Note: the PDK is modified. The flow below ran on IHP SG13G2 with a modified .lib file, in which the cells' delays, pin capacitances and power were randomly rescaled. The results are therefore not those of the original IHP SG13G2. The other PDK files (.lef, .gds, wire RC) are unchanged.

===== config.mk =====
export PLATFORM = ihp-sg13g2
export DESIGN_NAME = m_encoder_kind
export DESIGN_NICKNAME = d
export VERILOG_FILES = /design/src/rtl/p_instruction.sv /design/src/rtl/m_skid_buffer.sv /design/src/rtl/m_encoder_kind.sv
export SDC_FILE = /design/constraint.sdc
export NUM_CORES = 1
export LEC_CHECK = 0
export BUFFER_PORTS_ARGS = -buffer_cell sg13g2_buf_2
export CAP_MARGIN = 10
export CELL_PAD_IN_SITES_DETAIL_PLACEMENT = 0
export CELL_PAD_IN_SITES_GLOBAL_PLACEMENT = 1
export CORE_ASPECT_RATIO = 1.75
export CORE_UTILIZATION = 41
export DETAILED_ROUTE_END_ITERATION = 8
export LIB_FILES = /design/modified/sg13g2_stdcell_typ_1p20V_25C.lib
export MAX_ROUTING_LAYER = Metal4
export PLACE_DENSITY_LB_ADDON = 0.1
export SLEW_MARGIN = 15
export SYNTH_ARGS = -nofsm -noshare
export SYNTH_HDL_FRONTEND = slang
export SYNTH_HIERARCHICAL = 1
export SYNTH_SLANG_ARGS = --single-unit

===== constraint.sdc =====
create_clock -name clk -period 0.8 [get_ports clk]
set_input_delay 0.08 -clock clk [delete_from_list [all_inputs] [get_ports clk]]
set_output_delay 0.08 -clock clk [all_outputs]
set_load 0.02 [all_outputs]

===== src/rtl/p_instruction.sv =====
// Shared instruction-format definitions: kind enumeration, kind nibble constants
// and the encode/decode helpers used by both the encoder and the kind decoder.
package p_instruction;

  typedef enum logic [2:0] {
    KIND_RRR     = 3'd0,
    KIND_MEMORY  = 3'd1,
    KIND_MODEL   = 3'd2,
    KIND_RRI     = 3'd3,
    KIND_CUSTOM  = 3'd4,
    KIND_INVALID = 3'd5
  } e_kind;

  localparam logic [3:0] KIND_NIB_RRR    = 4'b0000;
  localparam logic [3:0] KIND_NIB_MEMORY = 4'b0001;
  localparam logic [3:0] KIND_NIB_MODEL  = 4'b0010;
  localparam logic [1:0] KIND_PFX_RRI    = 2'b01;
  localparam logic [1:0] KIND_PFX_CUSTOM = 2'b11;

  // Returns {valid, nibble}; sub only lands in the nibble for the prefixed kinds.
  function automatic logic [4:0] f_kind_nibble(input e_kind kind, input logic [1:0] sub);
    logic [4:0] r;
    case (kind)
      KIND_RRR:    r = {1'b1, KIND_NIB_RRR};
      KIND_MEMORY: r = {1'b1, KIND_NIB_MEMORY};
      KIND_MODEL:  r = {1'b1, KIND_NIB_MODEL};
      KIND_RRI:    r = {1'b1, KIND_PFX_RRI, sub};
      KIND_CUSTOM: r = {1'b1, KIND_PFX_CUSTOM, sub};
      default:     r = {1'b0, 4'b0000};
    endcase
    return r;
  endfunction

  // Decoder side, built on the same constants so the two cannot drift apart.
  function automatic e_kind f_nibble_kind(input logic [3:0] nib);
    e_kind k;
    if (nib == KIND_NIB_RRR) begin
      k = KIND_RRR;
    end else if (nib == KIND_NIB_MEMORY) begin
      k = KIND_MEMORY;
    end else if (nib == KIND_NIB_MODEL) begin
      k = KIND_MODEL;
    end else if (nib[3:2] == KIND_PFX_RRI) begin
      k = KIND_RRI;
    end else if (nib[3:2] == KIND_PFX_CUSTOM) begin
      k = KIND_CUSTOM;
    end else begin
      k = KIND_INVALID;
    end
    return k;
  endfunction

endpackage


===== src/rtl/m_skid_buffer.sv =====
// Two-entry FIFO-ordered valid/ready buffer with registered in_ready and output;
// the head register keeps its last value when the buffer drains.
module m_skid_buffer #(
  parameter int W = 32
) (
  input  logic         clk,
  input  logic         rst_n,
  input  logic         in_valid,
  output logic         in_ready,
  input  logic [W-1:0] in_data,
  output logic         out_valid,
  input  logic         out_ready,
  output logic [W-1:0] out_data
);

  logic [1:0]   count_r, count_s;
  logic [W-1:0] head_r, head_s, tail_r, tail_s;
  logic         in_ready_r, out_valid_r;
  logic         enq_s, deq_s;

  assign enq_s = in_valid & in_ready_r;
  assign deq_s = out_valid_r & out_ready;

  // Next occupancy and entry contents; the head slot is always the oldest word.
  always_comb begin
    count_s = count_r;
    head_s  = head_r;
    tail_s  = tail_r;
    case (count_r)
      2'd0: begin
        if (enq_s) begin
          head_s  = in_data;
          count_s = 2'd1;
        end else begin
          count_s = 2'd0;
        end
      end
      2'd1: begin
        if (enq_s && deq_s) begin
          head_s = in_data;
        end else if (enq_s) begin
          tail_s  = in_data;
          count_s = 2'd2;
        end else if (deq_s) begin
          count_s = 2'd0;
        end else begin
          count_s = 2'd1;
        end
      end
      2'd2: begin
        if (deq_s) begin
          head_s  = tail_r;
          count_s = 2'd1;
        end else begin
          count_s = 2'd2;
        end
      end
      default: begin
        count_s = 2'd0;
      end
    endcase
  end

  // Buffer state and registered handshake outputs.
  always_ff @(posedge clk or negedge rst_n) begin
    if (!rst_n) begin
      count_r     <= 2'd0;
      head_r      <= {W{1'b0}};
      tail_r      <= {W{1'b0}};
      in_ready_r  <= 1'b0;
      out_valid_r <= 1'b0;
    end else begin
      count_r     <= count_s;
      head_r      <= head_s;
      tail_r      <= tail_s;
      in_ready_r  <= (count_s != 2'd2);
      out_valid_r <= (count_s != 2'd0);
    end
  end

  assign in_ready  = in_ready_r;
  assign out_valid = out_valid_r;
  assign out_data  = head_r;

endmodule


===== src/rtl/m_encoder_kind.sv =====
// Packs (kind, sub, payload) into a 32-bit instruction word, drops unencodable
// kinds with an error pulse, and counts emitted and rejected words.
module m_encoder_kind
  import p_instruction::*;
#(
  parameter int CNT_W = 16
) (
  input  logic             clk,
  input  logic             rst_n,
  input  logic             in_valid,
  output logic             in_ready,
  input  e_kind            in_kind,
  input  logic [1:0]       in_sub,
  input  logic [27:0]      in_payload,
  output logic             out_valid,
  input  logic             out_ready,
  output logic [31:0]      out_instr,
  output logic             err_pulse,
  output logic [CNT_W-1:0] enc_count,
  output logic [CNT_W-1:0] err_count
);

  localparam logic [CNT_W-1:0] CNT_MAX = {CNT_W{1'b1}};
  localparam logic [CNT_W-1:0] CNT_ONE = {{(CNT_W-1){1'b0}}, 1'b1};

  logic [4:0]       nib_s;
  logic [31:0]      word_s;
  logic             accept_s, push_s, reject_s, pop_s;
  logic             err_pulse_r;
  logic [CNT_W-1:0] enc_count_r, err_count_r;

  assign nib_s    = f_kind_nibble(in_kind, in_sub);
  assign word_s   = {nib_s[3:0], in_payload};
  assign accept_s = in_valid & in_ready;
  assign push_s   = accept_s & nib_s[4];
  assign reject_s = accept_s & ~nib_s[4];
  assign pop_s    = out_valid & out_ready;

  m_skid_buffer #(.W(32)) u_skid (
    .clk       (clk),
    .rst_n     (rst_n),
    .in_valid  (push_s),
    .in_ready  (in_ready),
    .in_data   (word_s),
    .out_valid (out_valid),
    .out_ready (out_ready),
    .out_data  (out_instr)
  );

  // Error pulse and saturating emit/reject counters.
  always_ff @(posedge clk or negedge rst_n) begin
    if (!rst_n) begin
      err_pulse_r <= 1'b0;
      enc_count_r <= {CNT_W{1'b0}};
      err_count_r <= {CNT_W{1'b0}};
    end else begin
      err_pulse_r <= reject_s;
      if (pop_s && (enc_count_r != CNT_MAX)) begin
        enc_count_r <= enc_count_r + CNT_ONE;
      end
      if (reject_s && (err_count_r != CNT_MAX)) begin
        err_count_r <= err_count_r + CNT_ONE;
      end
    end
  end

  assign err_pulse = err_pulse_r;
  assign enc_count = enc_count_r;
  assign err_count = err_count_r;

endmodule


===== ihp-sg13g2_excerpts/config.mk =====
# Excerpt of ihp-sg13g2/config.mk
# The design's config.mk overrides what is set with ?=.
export DONT_USE_CELLS += \
sg13g2_lgcp_1 \
sg13g2_sighold \
sg13g2_slgcp_1 \
sg13g2_dfrbp_2
export IO_PLACER_V ?= Metal2
export IO_PLACER_H ?= Metal3
export MIN_ROUTING_LAYER    ?= Metal2
export MAX_ROUTING_LAYER    ?= Metal5

===== ihp-sg13g2_excerpts/tech.lef =====
# Excerpt of ihp-sg13g2/lef/sg13g2_tech.lef
LAYER Metal2
  TYPE ROUTING ;
  DIRECTION VERTICAL ;
  PITCH 0.48 ;
  WIDTH 0.20 ;
END Metal2
LAYER Metal3
  TYPE ROUTING ;
  DIRECTION HORIZONTAL ;
  PITCH 0.42 ;
  WIDTH 0.20 ;
END Metal3
LAYER Metal4
  TYPE ROUTING ;
  DIRECTION VERTICAL ;
  PITCH 0.48 ;
  WIDTH 0.20 ;
END Metal4
LAYER Metal5
  TYPE ROUTING ;
  DIRECTION HORIZONTAL ;
  PITCH 0.42 ;
  WIDTH 0.20 ;
END Metal5
# Excerpt of ihp-sg13g2/lef/sg13g2_stdcell.lef
SITE CoreSite
  CLASS CORE ;
  SIZE 0.48 BY 3.78 ;
END CoreSite

===== ihp-sg13g2_excerpts/setRC.tcl =====
# Excerpt of ihp-sg13g2/setRC.tcl
# Resistance in kohm and capacitance in pF, per um of wire. Final timing uses extracted values instead.
set_layer_rc -layer Metal2 -resistance 2.53519E-03 -capacitance 1.69121E-04
set_layer_rc -layer Metal3 -resistance 1.54329E-03 -capacitance 1.82832E-04
set_layer_rc -layer Metal4 -resistance 6.31424E-04 -capacitance 1.66454E-04
set_layer_rc -layer Metal5 -resistance 6.84051E-04 -capacitance 8.57431E-05
set_wire_rc -signal -resistance 2.07259E-03 -capacitance 1.73072E-04
set_wire_rc -clock -resistance 2.48603E-03 -capacitance 1.44812E-04

===== ihp-sg13g2_excerpts/modified/cells.lib =====
/* modified .lib: these are not the original PDK's values */
/* An excerpt, not the whole library; the values are the modified ones that the flow read. It holds,
   for a selection of cell families, the type with the most instances after synthesis (run 1). Some
   cells of the worst setup path after synthesis (run 1) are included. Some of that path's arcs have
   their delay table, with only the index points near the path's slews and loads. Where several
   tables fit an arc's edges, the slowest sets its delay; tables that set no delay on this path are
   left out. Further tables are examples, with their first few index points only. Other cells,
   attributes and tables are omitted. */
/* /design/modified/sg13g2_stdcell_typ_1p20V_25C.lib (modified) */
library (sg13g2_stdcell_typ_1p20V_25C) {
  delay_model : table_lookup;
  capacitive_load_unit (1,pf);
  leakage_power_unit : "1pW";
  time_unit : "1ns";
  voltage_unit : "1V";
  nom_voltage : 1.2;
  power_lut_template (POWER_7x7ds1) {
    variable_1 : input_transition_time;
    variable_2 : total_output_net_capacitance;
  }
  lu_table_template (TIMING_DELAY_7x7ds1) {
    variable_1 : input_net_transition;
    variable_2 : total_output_net_capacitance;
  }
  power_lut_template (passive_POWER_7x1ds1) {
    variable_1 : input_transition_time;
  }
  cell (sg13g2_a21oi_1) {
    area : 9.072;
    cell_leakage_power : 73.2653;
    pin (Y) {
      direction : "output";
      function : "!((A1*A2)+B1)";
      timing () {
        related_pin : "A1";
        timing_sense : negative_unate;
        timing_type : combinational;
        cell_rise (TIMING_DELAY_7x7ds1) {
          index_1 ("0.0186, 0.0966");
          index_2 ("0.001, 0.0234, 0.039");
          values ( \
            "0.0426883, 0.16262, 0.24455", \
            "0.0661095, 0.192157, 0.274473" \
          );
        }
      }
      internal_power () {
        related_pin : "B1";
        rise_power (POWER_7x7ds1) {
          index_1 ("0.0186, 0.0966, 0.174");
          index_2 ("0.001, 0.0234");
          values ( \
            "0.00414499, 0.004972", \
            "0.00403512, 0.00451202", \
            "0.00431975, 0.00437053" \
          );
        }
      }
    }
    pin (A1) {
      direction : "input";
      capacitance : 0.00340573;
      rise_capacitance : 0.00337409;
      fall_capacitance : 0.00343737;
    }
    pin (A2) {
      direction : "input";
      capacitance : 0.00344592;
      rise_capacitance : 0.00349828;
      fall_capacitance : 0.00339357;
    }
    pin (B1) {
      direction : "input";
      capacitance : 0.00325247;
      rise_capacitance : 0.00333214;
      fall_capacitance : 0.0031728;
    }
  }
  cell (sg13g2_and2_1) {
    area : 9.072;
    cell_leakage_power : 74.3094;
    pin (X) {
      direction : "output";
      function : "(A*B)";
      timing () {
        related_pin : "A";
        timing_sense : positive_unate;
        timing_type : combinational;
        cell_rise (TIMING_DELAY_7x7ds1) {
          index_1 ("0.0186, 0.0966");
          index_2 ("0.001, 0.0234, 0.039");
          values ( \
            "0.0364636, 0.0742951, 0.0983318", \
            "0.054168, 0.0925348, 0.11653" \
          );
        }
      }
    }
    pin (A) {
      direction : "input";
      capacitance : 0.0020849;
      rise_capacitance : 0.00208638;
      fall_capacitance : 0.00208341;
    }
    pin (B) {
      direction : "input";
      capacitance : 0.00207962;
      rise_capacitance : 0.00212339;
      fall_capacitance : 0.00203585;
    }
  }
  cell (sg13g2_buf_8) {
    area : 23.5872;
    cell_leakage_power : 401.76;
    pin (X) {
      direction : "output";
      function : "A";
      timing () {
        related_pin : "A";
        timing_sense : positive_unate;
        timing_type : combinational;
        cell_rise (TIMING_DELAY_7x7ds1) {
          index_1 ("0.0186, 0.0966");
          index_2 ("0.001, 0.1872, 0.312");
          values ( \
            "0.0502834, 0.11584, 0.15532", \
            "0.0843107, 0.150926, 0.190272" \
          );
        }
      }
    }
    pin (A) {
      direction : "input";
      capacitance : 0.00985065;
      rise_capacitance : 0.0100152;
      fall_capacitance : 0.00968613;
    }
  }
  cell (sg13g2_dfrbpq_1) {
    area : 48.9888;
    cell_leakage_power : 387.992;
    pin (Q) {
      direction : "output";
      function : "IQ";
      timing () {
        related_pin : "CLK";
        timing_sense : non_unate;
        timing_type : rising_edge;
        cell_rise (TIMING_DELAY_7x7ds1) {
          index_1 ("0.0186, 0.0966, 0.174");
          index_2 ("0.001, 0.0234");
          values ( \
            "0.078156, 0.110778", \
            "0.0969415, 0.129851", \
            "0.109776, 0.142625" \
          );
        }
      }
    }
    pin (CLK) {
      direction : "input";
      capacitance : 0.00271429;
      rise_capacitance : 0.00290996;
      fall_capacitance : 0.002486;
      internal_power () {
        rise_power (passive_POWER_7x1ds1) {
          index_1 ("0.0186, 0.0966");
          values ( \
            "0.0167911, 0.016204" \
          );
        }
      }
    }
    pin (D) {
      direction : "input";
      capacitance : 0.00139123;
      rise_capacitance : 0.00138134;
      fall_capacitance : 0.00140113;
    }
    pin (RESET_B) {
      direction : "input";
      capacitance : 0.00498493;
      rise_capacitance : 0.00499466;
      fall_capacitance : 0.00497681;
    }
    ff (IQ,IQN) {
      clear : "RESET_B'";
      clocked_on : "CLK";
      next_state : "D";
    }
  }
  cell (sg13g2_inv_1) {
    area : 5.4432;
    cell_leakage_power : 40.322;
    pin (Y) {
      direction : "output";
      function : "!(A)";
      timing () {
        related_pin : "A";
        timing_sense : negative_unate;
        timing_type : combinational;
        cell_rise (TIMING_DELAY_7x7ds1) {
          index_1 ("0.0186, 0.0966");
          index_2 ("0.001, 0.0234, 0.039");
          values ( \
            "0.0158348, 0.0653706, 0.0986655", \
            "0.0306717, 0.0980818, 0.132703" \
          );
        }
      }
    }
    pin (A) {
      direction : "input";
      capacitance : 0.00229396;
      rise_capacitance : 0.00233536;
      fall_capacitance : 0.00225257;
    }
  }
  cell (sg13g2_mux2_1) {
    area : 18.144;
    cell_leakage_power : 197.071;
    pin (X) {
      direction : "output";
      function : "(!S*A0)+(S*A1)";
      timing () {
        related_pin : "S";
        timing_sense : negative_unate;
        timing_type : combinational;
        when : "(A0 * !A1)";
        cell_fall (TIMING_DELAY_7x7ds1) {
          index_1 ("0.0186, 0.0966");
          index_2 ("0.001, 0.0234");
          values ( \
            "0.12336, 0.182169", \
            "0.153073, 0.211817" \
          );
        }
      }
      internal_power () {
        related_pin : "S";
        rise_power (POWER_7x7ds1) {
          index_1 ("0.0186, 0.0966, 0.174");
          index_2 ("0.001, 0.0234");
          values ( \
            "0.0149767, 0.0156047", \
            "0.014826, 0.0154221", \
            "0.0147745, 0.0152538" \
          );
        }
      }
    }
    pin (A0) {
      direction : "input";
      capacitance : 0.00319763;
      rise_capacitance : 0.00324646;
      fall_capacitance : 0.00314879;
    }
    pin (A1) {
      direction : "input";
      capacitance : 0.0033173;
      rise_capacitance : 0.00336594;
      fall_capacitance : 0.00326867;
    }
    pin (S) {
      direction : "input";
      capacitance : 0.00580786;
      rise_capacitance : 0.00586108;
      fall_capacitance : 0.00575463;
    }
  }
  cell (sg13g2_nand2_1) {
    area : 7.2576;
    cell_leakage_power : 67.4338;
    pin (Y) {
      direction : "output";
      function : "!(A*B)";
    }
    pin (A) {
      direction : "input";
      capacitance : 0.00259734;
      rise_capacitance : 0.00263488;
      fall_capacitance : 0.0025598;
    }
    pin (B) {
      direction : "input";
      capacitance : 0.00268031;
      rise_capacitance : 0.00278643;
      fall_capacitance : 0.00257418;
    }
  }
  cell (sg13g2_nand3b_1) {
    area : 12.7008;
    pin (Y) {
      direction : "output";
      function : "!(!A_N*B*C)";
      timing () {
        related_pin : "B";
        timing_sense : negative_unate;
        timing_type : combinational;
        cell_fall (TIMING_DELAY_7x7ds1) {
          index_1 ("0.0186, 0.0966");
          index_2 ("0.001, 0.0234");
          values ( \
            "0.0365505, 0.125073", \
            "0.0526681, 0.14686" \
          );
        }
      }
    }
    pin (A_N) {
      direction : "input";
      capacitance : 0.0020003;
      rise_capacitance : 0.00202727;
      fall_capacitance : 0.00197333;
    }
    pin (B) {
      direction : "input";
      capacitance : 0.00267578;
      rise_capacitance : 0.00277091;
      fall_capacitance : 0.00258064;
    }
    pin (C) {
      direction : "input";
      capacitance : 0.00269086;
      rise_capacitance : 0.00280004;
      fall_capacitance : 0.00258168;
    }
  }
  cell (sg13g2_nor2_1) {
    area : 7.2576;
    cell_leakage_power : 47.2664;
    pin (Y) {
      direction : "output";
      function : "!(A+B)";
      timing () {
        related_pin : "B";
        timing_sense : negative_unate;
        timing_type : combinational;
        cell_rise (TIMING_DELAY_7x7ds1) {
          index_1 ("0.0186, 0.0966");
          index_2 ("0.001, 0.0234, 0.039");
          values ( \
            "0.0198485, 0.094015, 0.144467", \
            "0.0326582, 0.113785, 0.164293" \
          );
        }
      }
    }
    pin (A) {
      direction : "input";
      capacitance : 0.00331434;
      rise_capacitance : 0.00328328;
      fall_capacitance : 0.00334541;
    }
    pin (B) {
      direction : "input";
      capacitance : 0.00318178;
      rise_capacitance : 0.00326212;
      fall_capacitance : 0.00310142;
    }
  }
  cell (sg13g2_nor2b_1) {
    area : 9.072;
    pin (Y) {
      direction : "output";
      function : "!(A+!B_N)";
      timing () {
        related_pin : "B_N";
        timing_sense : positive_unate;
        timing_type : combinational;
        cell_rise (TIMING_DELAY_7x7ds1) {
          index_1 ("0.0966, 0.174, 0.3294, 0.6408");
          index_2 ("0.001, 0.0234, 0.039");
          values ( \
            "0.0590402, 0.132712, 0.183151", \
            "0.0711138, 0.144887, 0.195308", \
            "0.0882896, 0.162508, 0.213047", \
            "0.11182, 0.187785, 0.238119" \
          );
        }
      }
    }
    pin (A) {
      direction : "input";
      capacitance : 0.00318659;
      rise_capacitance : 0.00326714;
      fall_capacitance : 0.00310604;
    }
    pin (B_N) {
      direction : "input";
      capacitance : 0.00246986;
      rise_capacitance : 0.00250278;
      fall_capacitance : 0.00243696;
    }
  }
  cell (sg13g2_o21ai_1) {
    area : 9.072;
    cell_leakage_power : 93.7136;
    pin (Y) {
      direction : "output";
      function : "!((A1+A2)*B1)";
      timing () {
        related_pin : "A1";
        timing_sense : negative_unate;
        timing_type : combinational;
        cell_rise (TIMING_DELAY_7x7ds1) {
          index_1 ("0.0186, 0.0966, 0.174");
          index_2 ("0.001, 0.0234");
          values ( \
            "0.0561469, 0.187847", \
            "0.0800926, 0.215067", \
            "0.0956626, 0.238363" \
          );
        }
      }
    }
    pin (A1) {
      direction : "input";
      capacitance : 0.00293325;
      rise_capacitance : 0.00301384;
      fall_capacitance : 0.00285266;
    }
    pin (A2) {
      direction : "input";
      capacitance : 0.00290632;
      rise_capacitance : 0.00306896;
      fall_capacitance : 0.00274368;
    }
    pin (B1) {
      direction : "input";
      capacitance : 0.00279238;
      rise_capacitance : 0.00287067;
      fall_capacitance : 0.00271409;
    }
  }
  cell (sg13g2_or2_1) {
    area : 9.072;
    cell_leakage_power : 113.746;
    pin (X) {
      direction : "output";
      function : "(A+B)";
      timing () {
        related_pin : "A";
        timing_sense : positive_unate;
        timing_type : combinational;
        cell_rise (TIMING_DELAY_7x7ds1) {
          index_1 ("0.0186, 0.0966");
          index_2 ("0.001, 0.0234, 0.039");
          values ( \
            "0.037202, 0.0807451, 0.109411", \
            "0.0617301, 0.105618, 0.134319" \
          );
        }
      }
    }
    pin (A) {
      direction : "input";
      capacitance : 0.00214781;
      rise_capacitance : 0.00213959;
      fall_capacitance : 0.00215603;
    }
    pin (B) {
      direction : "input";
      capacitance : 0.00199849;
      rise_capacitance : 0.0020436;
      fall_capacitance : 0.00195338;
    }
  }
  cell (sg13g2_xor2_1) {
    area : 14.5152;
    cell_leakage_power : 136.765;
    pin (X) {
      direction : "output";
      function : "(A^B)";
      timing () {
        related_pin : "A";
        timing_sense : non_unate;
        timing_type : combinational;
        cell_rise (TIMING_DELAY_7x7ds1) {
          index_1 ("0.0186, 0.0966, 0.174");
          index_2 ("0.001, 0.0234");
          values ( \
            "0.0463937, 0.150627", \
            "0.0689983, 0.176776", \
            "0.0828315, 0.198788" \
          );
        }
      }
    }
    pin (A) {
      direction : "input";
      capacitance : 0.00471112;
      rise_capacitance : 0.00476719;
      fall_capacitance : 0.00465504;
    }
    pin (B) {
      direction : "input";
      capacitance : 0.0042112;
      rise_capacitance : 0.00427775;
      fall_capacitance : 0.00414465;
    }
  }
}

# results with the modified .lib
; ---- Use of the excerpt's cells after synthesis (run 1)
[synth_cells_by_type]
columns = cell_type, n, area_um2
row1 = dfrbpq_1, 101, 4947.9
row2 = mux2_1, 100, 1814.4
row3 = a21oi_1, 23, 208.7
row4 = nand2_1, 19, 137.9
row5 = nor2_1, 16, 116.1
row6 = and2_1, 9, 81.6
row7 = nor2b_1, 9, 81.6
row8 = buf_8, 8, 188.7
row9 = xor2_1, 4, 58.1
row10 = inv_1, 3, 16.3
row11 = o21ai_1, 2, 18.1
row12 = or2_1, 2, 18.1
row13 = nand3b_1, 1, 12.7
row14 = types not in the excerpt (20), 65, 769.3
row15 = all cells, 362, 8469.6

; ---- Slew, load and delay along the worst setup path after synthesis (run 1)
; OpenSTA, ideal clock, no wires.
[synth_path_start]
kind = in2reg
input_arrival_ns = 0.0800
[synth_arcs]
columns = cell_type, arc, edges, input_transition_ns, output_load_pF, arc_delay_ns
row1 = o21ai_1, A1 -> Y, fall -> rise, 0.0000, 0.0215, 0.1701
row2 = nor2b_1, B_N -> Y, rise -> rise, 0.2042, 0.0054, 0.0890
row3 = nand3b_1, B -> Y, rise -> fall, 0.0401, 0.0128, 0.0886
row4 = nor2_1, B -> Y, fall -> rise, 0.0861, 0.0100, 0.0632
row5 = buf_8, A -> X, rise -> rise, 0.0611, 0.0594, 0.0896
row6 = buf_8, A -> X, rise -> rise, 0.0397, 0.0586, 0.0799
row7 = mux2_1, S -> X, rise -> fall, 0.0387, 0.0014, 0.1321
[synth_path_end]
arrival_time_ns = 0.7924
required_time_ns = 0.7398
slack_ns = -0.0525

# results with the modified .lib
==> key figures, run 1 <==
Outcome
  • Failing checks: fanout limit
  • Status: complete, but fails checks

Die
  • # Taps: 0
  • Die Ht: 225.1 µm
  • Die width: 143.6 µm
  • Row cnt: 49
  • Core footprint: 20000 µm²
  • Die ar.: 32340 µm²
  • Starting Density: 42.34%
  • Ports: 104

STA
  • Max-fanout violation count: 1
  • Number of failing hold endpoints at the final stage: 0
  • Final WS setup: 0.02072 ns
  • Final Setup Violations: 0
  • Max Transition Viols Final: 0
  • Worst Tran Pin Value: 0.2001 ns
  • Final worst path period share: 97.41%
  • RSZ-0062 raised after global routing: yes
  • Clk_skew: 0.003059 ns
  • Setup TNS: 0 ns
  • Rel. slew slack: 92.02%
  • Fin crit period: 0.7793 ns
  • FMAX: 1283 MHz

Clock tree
  • CTS root buf: buf_8
  • Clock transition at path regs: 0.03 ns
  • Clock tree buffer depth: 2
  • CTS buffer count: 17
  • Clock latency at the later pin of the worst-skew pair: 0.28 ns
  • TritonCTS clock tree: done
  • # clock sinks: 101
  • H-tree depth: 4

Setup path
  • Crit Path Class: primary input to flop
  • CP Max Fanout: 8
  • Req. time, crit path: 1.02 ns
  • Crit start category: primary input
  • Critical Path Sink Type: flop
  • Crit path DAT: 1.00 ns

Layout
  • Final core utilization: 56.26%
  • Antenna cells: 0
  • Commonest non-fill, non-tap cell in the layout: buf_2
  • Area grow syn2layout: 32.88%
  • Most frequent cells in the layout: buf_2 (117), mux2_1 (100), dfrbpq_1 (100)
  • Layout net count: 607
  • Share of post-route cells with drive strength above 1: 28.32%

Route
  • Via-to-Cell Ratio: 5.782
  • Vias: 3348
  • Final ANT Viol Nets: 0
  • Router iterations before antenna repair: 4
  • DRC: 0
  • Drt initial violations: 93
  • Wire per inst: 27.67 µm
  • Total wire length: 16020 µm

Pwr
  • Worst IR Drop VDD: 15.33 mV
  • Leak: 549.8 nW
  • Power consumption: 28.81 mW
  • Power per standard cell area: 2560 nW/µm²

Logic synthesis
  • Post-Syn Area: 8470 µm²
  • Mux share of post-synthesis cell area: 21.89%
  • Syn_nets: 399
  • Syn avg cell area: 23.40 µm²
  • FF+latch count, synth: 101
  • Distinct cells, synth: 33
  • Largest family of logic cells by synthesized area: multiplexers
  • Yosys warnings: 4
  • XOR/XNOR Fraction of Synth Area: 1.028%
  • Simple-gate portion of the synthesized area: 12.21%
  • Complex-gate fraction of the synthesized area: 3.427%
  • Seq/Total Area, Yosys: 58.42%
  • Cell count after synthesis: 362
  • Dominant synthesized flop cell: dfrbpq_1

Placement
  • Global placement routability congestion: 0.6740
  • Detailed Place HPWL: 12270 µm
  • Port Buffers: 103
  • Dpl ws: -0.1056 ns

GRT
  • Vias in the first global route: 3722
  • First-pass GRT wire length: 24900 µm
  • Grt ovf: 0
  • All-Layer GR Usage: 9.476%
  • Largest net degree at the start of global routing: 17
  • Initial antenna violation count: 0

Min path
  • Worst hold path type: primary input to flop

Job
  • Max Cap Viol: 0
==> Yosys cell counts (3+ instances only) <==
library cell    n  share of area, %
nand4_1         9               1.2
nand2b_1        7              0.75
inv_1           3              0.19
dfrbpq_1      101                58
and2_1          9              0.96
nand2_1        19               1.6
a21o_1          3              0.45
nor2_1         16               1.4
and3_1          5              0.75
nor2b_1         9              0.96
nand3_1        11               1.2
buf_8           8               2.2
buf_4           3              0.51
xor2_1          4              0.69
nor4_2          3              0.77
mux2_1        100                21
a21oi_1        23               2.5
nor4_1          6              0.77
nor3_1          4              0.43
==> registers in the layout, summed over array words and instances, names as in the netlist <==
register,count
u_skid/out_data,32
u_skid/tail_r,32
enc_count,16
err_count,16
u_skid/count_r,2
err_pulse,1
u_skid/in_ready,1
u_skid/out_valid,1
==> metrics by stage <==
step | hold WS (ns) | cell area, µm² | std cells
after floorplan | 0.1285 | 8473 | 362
after global placement | 0.1517 | 9769 | 509
after detailed placement | 0.1542 | 9769 | 509
after CTS | 0.03451 | 11110 | 567
after global routing | 0.04574 | 11250 | 579
final | 0.04588 | 11250 | 579
==> metal layers <==
metal / routed length, µm / GRT usage [%]
Metal4: 25 / 0
Metal2: 8950 / 17.40
Metal5: 0 / -
Metal3: 7044 / 10.75
==> report_power, final <==
part           switching [mW]  total, mW  internal [mW]
clock                    1.56       6.14           4.59
sequential              0.822       15.4           14.6
combinational            2.40       7.23           4.83
==> critical path: stages <==
cell	delay (ns)
dlygate4sd3_1	0.32
buf_2	0.08
nand3_1	0.04
a21oi_2	0.06
nor2_2	0.13
buf_4	0.14
mux2_2	0.15
==> cell families (layout without fill, tap and decap cells) <==
group,Yosys count,in the layout
compound gates,30,30
xor+xnor,6,6
buf+inv,15,232
flops,101,101
mux,102,102
simple gates,108,108
==> worst paths after layout <==
check	from	endpoint	slack (ns)	depth (start not counted)
setup / recovery	out_ready	u_skid/out_data[1]$_DFFE_PN0P_	0.02	7
hold / removal	in_sub[1]	u_skid/tail_r[29]$_DFFE_PN0P_	0.05	4
setup reg to reg	u_skid/in_ready$_DFF_PN0_	u_skid/out_data[1]$_DFFE_PN0P_	0.04	8
hold reg to reg	enc_count[9]$_DFFE_PN0P_	enc_count[9]$_DFFE_PN0P_	0.16	1
max in group asynchronous	rst_n	u_skid/tail_r[1]$_DFFE_PN0P_	0.48	3
min in group asynchronous	rst_n	enc_count[10]$_DFFE_PN0P_	0.10	2
==> what timing repair did <==
item | 4_1_cts | 5_1_grt
resized for setup | 1 | 7
hold buffers | 29 | 0
endpoints found under the setup margin | 8 | 65
setup buffers | 1 | 12
pin swaps | 1 | 5
hold endpoints to repair | 29 | 0
==> area by class of cell <==
cell class | count | area, µm²
Inverter | 3 | 16.33
Timing Repair Buffer | 201 | 2163
Fill cell | 1034 | 8749
Sequential cell | 101 | 4950
Clock buffer | 28 | 849.1
Multi-Input combinational cell | 246 | 3277
Note: power is estimated with default switching activity, not from simulation.
==> inputs of run 2 (changes only) <==
- MAX_ROUTING_LAYER: Metal4 -> unset
# results with the modified .lib
==> key figures, run 2 (synthesis gave the netlist of run 1 again) <==
Outcome
  • Status: complete, but fails checks
  • Failing checks: fanout limit

Layout
  • Share of post-route cells with drive strength above 1: 28.52% (+0.20 points)
  • Area grow syn2layout: 34.13%
  • Most frequent cells in the layout: buf_2 (116), mux2_1 (100), dfrbpq_1 (100)
  • Post-route insts no fill: 582 (+0.52%)
  • Commonest non-fill, non-tap cell in the layout: buf_2
  • Antenna cells: 0 (unchanged)
  • Layout net count: 610 (+0.49%)
  • Final core utilization: 56.79% (+0.53 points)

Route
  • DRT Metal2 WL: 8905 µm (-0.50%)
  • Drt initial violations: 104 (+12%)
  • Metal3 WL: 7095 µm (+0.72%)
  • Total wire length: 16020 µm (about the same)
  • Final ANT Viol Nets: 0 (unchanged)
  • DRC: 0 (unchanged)
  • Router iterations before antenna repair: 4 (unchanged)
  • Wire per inst: 27.52 µm (-0.53%)
  • WL Metal4: 17 µm (-32%)
  • Vias: 3346 (-0.060%)
  • Via-to-Cell Ratio: 5.749 (-0.57%)

STA
  • FMAX: 1308 MHz (+1.9%)
  • Fin crit period: 0.7647 ns (-0.01453 ns)
  • Number of failing hold endpoints at the final stage: 0 (unchanged)
  • Final Setup Violations: 0 (unchanged)
  • Clk_skew: 0.005928 ns (+0.002869 ns)
  • Hold WS: 0.04679 ns (+0.0009088 ns)
  • Setup TNS: 0 ns (unchanged)
  • Max-fanout violation count: 1 (unchanged)
  • Worst Tran Pin Value: 0.2021 ns (+0.002029 ns)
  • Rel. slew slack: 91.94% (about the same)
  • Max Transition Viols Final: 0 (unchanged)
  • Final worst path period share: 95.59% (-1.8 points)
  • RSZ-0062 raised after global routing: yes

Clock tree
  • CTS root buf: buf_8
  • # clock sinks: 101 (unchanged)
  • Clock transition at path regs: 0.03 ns (about the same)
  • TritonCTS clock tree: done
  • H-tree depth: 4 (unchanged)
  • Clock tree buffer depth: 2 (unchanged)
  • Clock latency at the later pin of the worst-skew pair: 0.28 ns (about the same)
  • CTS buffer count: 17 (unchanged)

Min path
  • Worst hold path type: primary input to flop

Die
  • Ports: 104 (unchanged)
  • Core footprint: 20000 µm² (unchanged)
  • Die width: 143.6 µm (unchanged)
  • Starting Density: 42.34% (unchanged)
  • Die Ht: 225.1 µm (unchanged)
  • # Taps: 0 (unchanged)
  • Die ar.: 32340 µm² (unchanged)
  • Row cnt: 49 (unchanged)

Pwr
  • Leak: 545.7 nW (-0.76%)
  • Worst IR Drop VDD: 19.39 mV (+26%)
  • Power per standard cell area: 2572 nW/µm² (+0.49%)
  • Power consumption: 29.22 mW (+1.4%)

Setup path
  • Crit path DAT: 0.99 ns (about the same)
  • Crit path cell chain: buf_1 > nand3b_1 > buf_1 > nor2_2 > nor2_2 > buf_1 > buf_8 > mux2_2
  • CP most frequent cell: buf_1
  • Crit Path Class: flop to flop
  • Crit start category: flop
  • Critical Path Sink Type: flop
  • Req. time, crit path: 1.03 ns (about the same)
  • CP max stage delay: 0.12 ns (-0.20 ns)
  • Slowest stage cell, crit path: mux2_2
  • CP Max Fanout: 8 (unchanged)

Placement
  • Port Buffers: 103 (unchanged)
  • Global placement routability congestion: 0.5379 (-20%)
  • Placed cells: 509 (unchanged)
  • Detailed Place HPWL: 12270 µm (unchanged)

Job
  • Max Cap Viol: 0 (unchanged)

GRT
  • Vias in the first global route: 3702 (-0.54%)
  • All-Layer GR Usage: 6.897% (-2.6 points)
  • Largest net degree at the start of global routing: 17 (unchanged)
  • Initial antenna violation count: 0 (unchanged)
  • Grt ovf: 0 (unchanged)
  • First-pass GRT wire length: 24780 µm (-0.46%)
run 2: worst max-delay path, delay by kind of cell, from the launching register on:
family	cells	cell delay [ns]
flip-flops	1	0.10
AND/OR/NAND/NOR	3	0.16
multiplexers	1	0.12
buffers and inverters	4	0.32
run 2: final timing paths:
| check | from | to | slack (ns) | depth (start not counted) |
|---|---|---|---|---|
| setup / recovery | u_skid/in_ready$_DFF_PN0_ | u_skid/out_data[2]$_DFFE_PN0P_ | 0.04 | 8 |
| hold / removal | in_sub[1] | u_skid/tail_r[29]$_DFFE_PN0P_ | 0.05 | 4 |
| setup reg to reg | u_skid/in_ready$_DFF_PN0_ | u_skid/out_data[2]$_DFFE_PN0P_ | 0.04 | 8 |
| hold reg to reg | enc_count[9]$_DFFE_PN0P_ | enc_count[9]$_DFFE_PN0P_ | 0.16 | 1 |
| max in group asynchronous | rst_n | u_skid/tail_r[9]$_DFFE_PN0P_ | 0.48 | 3 |
| min in group asynchronous | rst_n | u_skid/out_data[1]$_DFFE_PN0P_ | 0.09 | 2 |
run 2: power breakdown:
| group | internal [mW] | switching [mW] | total, mW |
|---|---|---|---|
| sequential | 14.6 | 0.810 | 15.4 |
| combinational | 5.19 | 2.46 | 7.65 |
| clock | 4.59 | 1.56 | 6.15 |
run 2: repair_timing:
action	in CTS	in global routing
hold endpoints to repair	29	0
pin swaps	1	6
hold buffers	29	0
setup buffers	1	16
setup endpoints to repair	8	64
gates resized for setup	1	13
cloned	0	0
run 2: metrics by stage:
stage	worst slack, ns	instance area [µm²]
final	0.03525	11360
after global routing	-0.01572	11360
after CTS	0.001395	11110
after detailed placement	-0.1056	9769
after global placement	-0.08864	9769
after floorplan	-0.03910	8473
run 2: final cells by class:
cell class,count,area (µm²)
Inverter,3,16.33
Multi-Input combinational cell,246,3280
Sequential cell,101,4950
Timing Repair Buffer,204,2264
Fill cell,1024,8644
Clock buffer,28,849.1
run 2: routing by layer:
layer	vias to the layer above	global-route usage [%]	part of all wire, %
Metal1	1814	-	-
Metal4	0	0	0.11
Metal5	-	0	0
Metal2	1527	17.22	56
Metal3	5	10.88	44
==> inputs of run 3 (changes only) <==
- CAP_MARGIN: 10 -> unset
- HOLD_SLACK_MARGIN: unset -> 0.12
- PLACE_DENSITY: unset -> 0.85
- PLACE_DENSITY_LB_ADDON: 0.1 -> unset
# results with the modified .lib
==> key figures, run 3 (synthesis gave the netlist of run 1 again) <==
Placement
  • Cell area after placement: 9774 µm² (about the same)
  • Dpl ws: -0.1480 ns (-0.04232 ns)
  • Detailed Place HPWL: 12620 µm (+2.9%)
  • Port Buffers: 103 (unchanged)
  • Global placement routability congestion: 0.5293 (-1.6%)

Die
  • Die Ht: 225.1 µm (unchanged)
  • Core footprint: 20000 µm² (unchanged)
  • Die width: 143.6 µm (unchanged)
  • Die ar.: 32340 µm² (unchanged)
  • # Taps: 0 (unchanged)
  • Row cnt: 49 (unchanged)
  • Starting Density: 42.34% (unchanged)
  • Ports: 104 (unchanged)

Layout
  • Share of post-route cells with drive strength above 1: 29.74% (+1.2 points)
  • Commonest non-fill, non-tap cell in the layout: buf_2
  • Final core utilization: 56.34% (-0.45 points)
  • Area grow syn2layout: 33.05%
  • Post-route cell area: 11270 µm² (-0.80%)
  • Area of the multi-input gates: 3291 µm² (+0.33%)
  • Antenna cells: 0 (unchanged)
  • Sequential Area: 4948 µm² (about the same)
  • Fillers: 1013 (-1.1%)
  • Most frequent cells in the layout: buf_2 (123), dfrbpq_1 (101), mux2_1 (100)
  • Layout net count: 603 (-1.1%)

Clock tree
  • Clock latency at the later pin of the worst-skew pair: 0.29 ns (about the same)
  • # clock sinks: 101 (unchanged)
  • CTS root buf: buf_8
  • Clock tree buffer depth: 2 (unchanged)
  • H-tree depth: 4 (unchanged)
  • Clock transition at path regs: 0.03 ns (about the same)
  • TritonCTS clock tree: done
  • CTS buffer count: 17 (unchanged)

Pwr
  • Power per standard cell area: 2559 nW/µm² (-0.51%)
  • Gate power share: 25.1% (-1.1 points)
  • Leak: 553.1 nW (+1.4%)
  • Int Power: 24.02 mW (-1.5%)
  • Net Sw Power: 4.815 mW (-0.38%)
  • Switch share: 16.69% (+0.16 points)
  • Worst IR Drop VDD: 23.54 mV (+21%)
  • Clock Power Share: 21.3% (+0.3 points)
  • Sequential Power Share: 53.6% (+0.8 points)

Route
  • DRC: 0 (unchanged)
  • Metal3 WL: 6394 µm (-9.9%)
  • Router iterations before antenna repair: 4 (unchanged)
  • Final ANT Viol Nets: 0 (unchanged)
  • DRT Metal2 WL: 9901 µm (+11%)
  • WL Metal4: 34 µm (+100%)
  • Total wire length: 16330 µm (+1.9%)
  • Drt initial violations: 131 (+26%)
  • Via-to-Cell Ratio: 5.864 (+2.0%)
  • Vias: 3372 (+0.78%)
  • Wire per inst: 28.40 µm (+3.2%)

GRT
  • Initial antenna violation count: 0 (unchanged)
  • Largest net degree at the start of global routing: 17 (unchanged)
  • All-Layer GR Usage: 7.042% (+0.14 points)
  • Vias in the first global route: 3765 (+1.7%)
  • Grt ovf: 0 (unchanged)
  • First-pass GRT wire length: 25420 µm (+2.6%)

STA
  • Max Transition Viols Final: 0 (unchanged)
  • Clk_skew: 0.009295 ns (+0.003367 ns)
  • Setup TNS: 0 ns (unchanged)
  • Final WS setup: 0.02391 ns (-0.01134 ns)
  • Final Setup Violations: 0 (unchanged)
  • Max-fanout violation count: 1 (unchanged)
  • Rel. slew slack: 90.45% (-1.5 points)
  • FMAX: 1289 MHz (-1.5%)
  • Final worst path period share: 97.01% (+1.4 points)
  • Number of failing hold endpoints at the final stage: 0 (unchanged)
  • Worst Tran Pin Value: 0.2394 ns (+0.03725 ns)
  • Fin crit period: 0.7761 ns (+0.01134 ns)

Setup path
  • Slowest stage cell, crit path: dlygate4sd3_1
  • Critical Path Sink Type: flop
  • FF-to-FF End: u_skid/out_data[27]$_DFFE_PN0P_
  • Req. time, crit path: 1.02 ns (about the same)
  • Critical path startpoint: out_ready
  • Crit path DAT: 1.00 ns (about the same)
  • Crit path cell chain: dlygate4sd3_1 > buf_2 > nand3_1 > a21oi_2 > nor2_2 > buf_4 > mux2_1
  • CP Max Fanout: 7 (-1)
  • Worst reg2reg path startpoint: u_skid/in_ready$_DFF_PN0_
  • Crit start category: primary input
  • CP max stage delay: 0.33 ns (+0.21 ns)
  • Crit Path Class: primary input to flop
  • R2R setup slack: 0.05 ns (about the same)
  • Reg2reg path depth: 7 (-1)

Min path
  • Worst hold path type: primary input to flop
  • Hold Path Sink: err_pulse$_DFF_PN0_
  • Hold Path Stages: 4 (unchanged)
  • Hold path startpoint: in_valid

Outcome
  • Failing checks: fanout limit
  • Status: complete, but fails checks

Job
  • Max Cap Viol: 0 (unchanged)
==> run 3: changes by cell type in the layout (fill, tap and decap cells not counted), moves of 3 or more <==
cell           change
buf_1             -16
buf_2              +7
dlygate4sd3_1      +4
buf_16             -3
==> run 3: worst max-delay path, delay by kind of cell <==
| kind | cells | cell delay (ns) |
|---|---|---|
| compound gates | 1 | 0.06 |
| buf+inv | 3 | 0.55 |
| mux | 1 | 0.14 |
| simple gates | 2 | 0.16 |
==> run 3: per-stage QoR <==
stage                     hold WS, ns  instances  power [mW]
after floorplan                0.1285        362       20.28
after global placement         0.1528        509       22.33
after detailed placement       0.1548        511       22.54
after CTS                    -0.04336        572       28.87
after global routing          0.04471        575       29.70
final                         0.04068        575       28.84
==> run 3: power groups by stage <==
stage	Clock, mW	Sequential (mW)	Combinational (mW)
6_report	6.16	15.4	7.24
5_1_grt	6.44	15.6	7.65
4_1_cts	6.25	15.5	7.17
3_5_place_dp	0	15.5	7.00
3_3_place_gp	0	15.5	6.86
2_1_floorplan	0	16.0	4.32
==> run 3: final cells by class <==
cell class                      count  share of cell area, %
Clock buffer                       28                  7.535
Inverter                            3                 0.1449
Multi-Input combinational cell    246                  29.21
Sequential cell                   101                  43.91
Timing Repair Buffer              197                  19.21
==> run 3: metal layers <==
metal | global-route usage (%) | part of all wire (%) | vias up
Metal3 | 9.824 | 39 | 16
Metal2 | 19.14 | 61 | 1551
Metal4 | 0 | 0.21 | 0
Metal5 | 0 | 0 | -
Metal1 | - | - | 1805
==> run 3: what timing repair did <==
action	4_1_cts	5_1_grt
endpoints found under the setup margin	13	59
gates resized for setup	1	9
hold buffers	33	1
gates cloned	0	0
setup buffers	0	3
pin swaps	0	4
endpoints found under the hold margin	85	4
==> run 3: worst max path at each step <==
stage                                           end  slack (ns)  cells after the start
floorplan             u_skid/tail_r[10]$_DFFE_PN0P_       -0.04                      7
global placement       u_skid/tail_r[8]$_DFFE_PN0P_       -0.12                      7
detailed placement    u_skid/tail_r[14]$_DFFE_PN0P_       -0.15                      7
CTS                   u_skid/tail_r[22]$_DFFE_PN0P_       -0.01                      6
global route        u_skid/out_data[25]$_DFFE_PN0P_      -0.008                      7
finish              u_skid/out_data[27]$_DFFE_PN0P_        0.02                      7
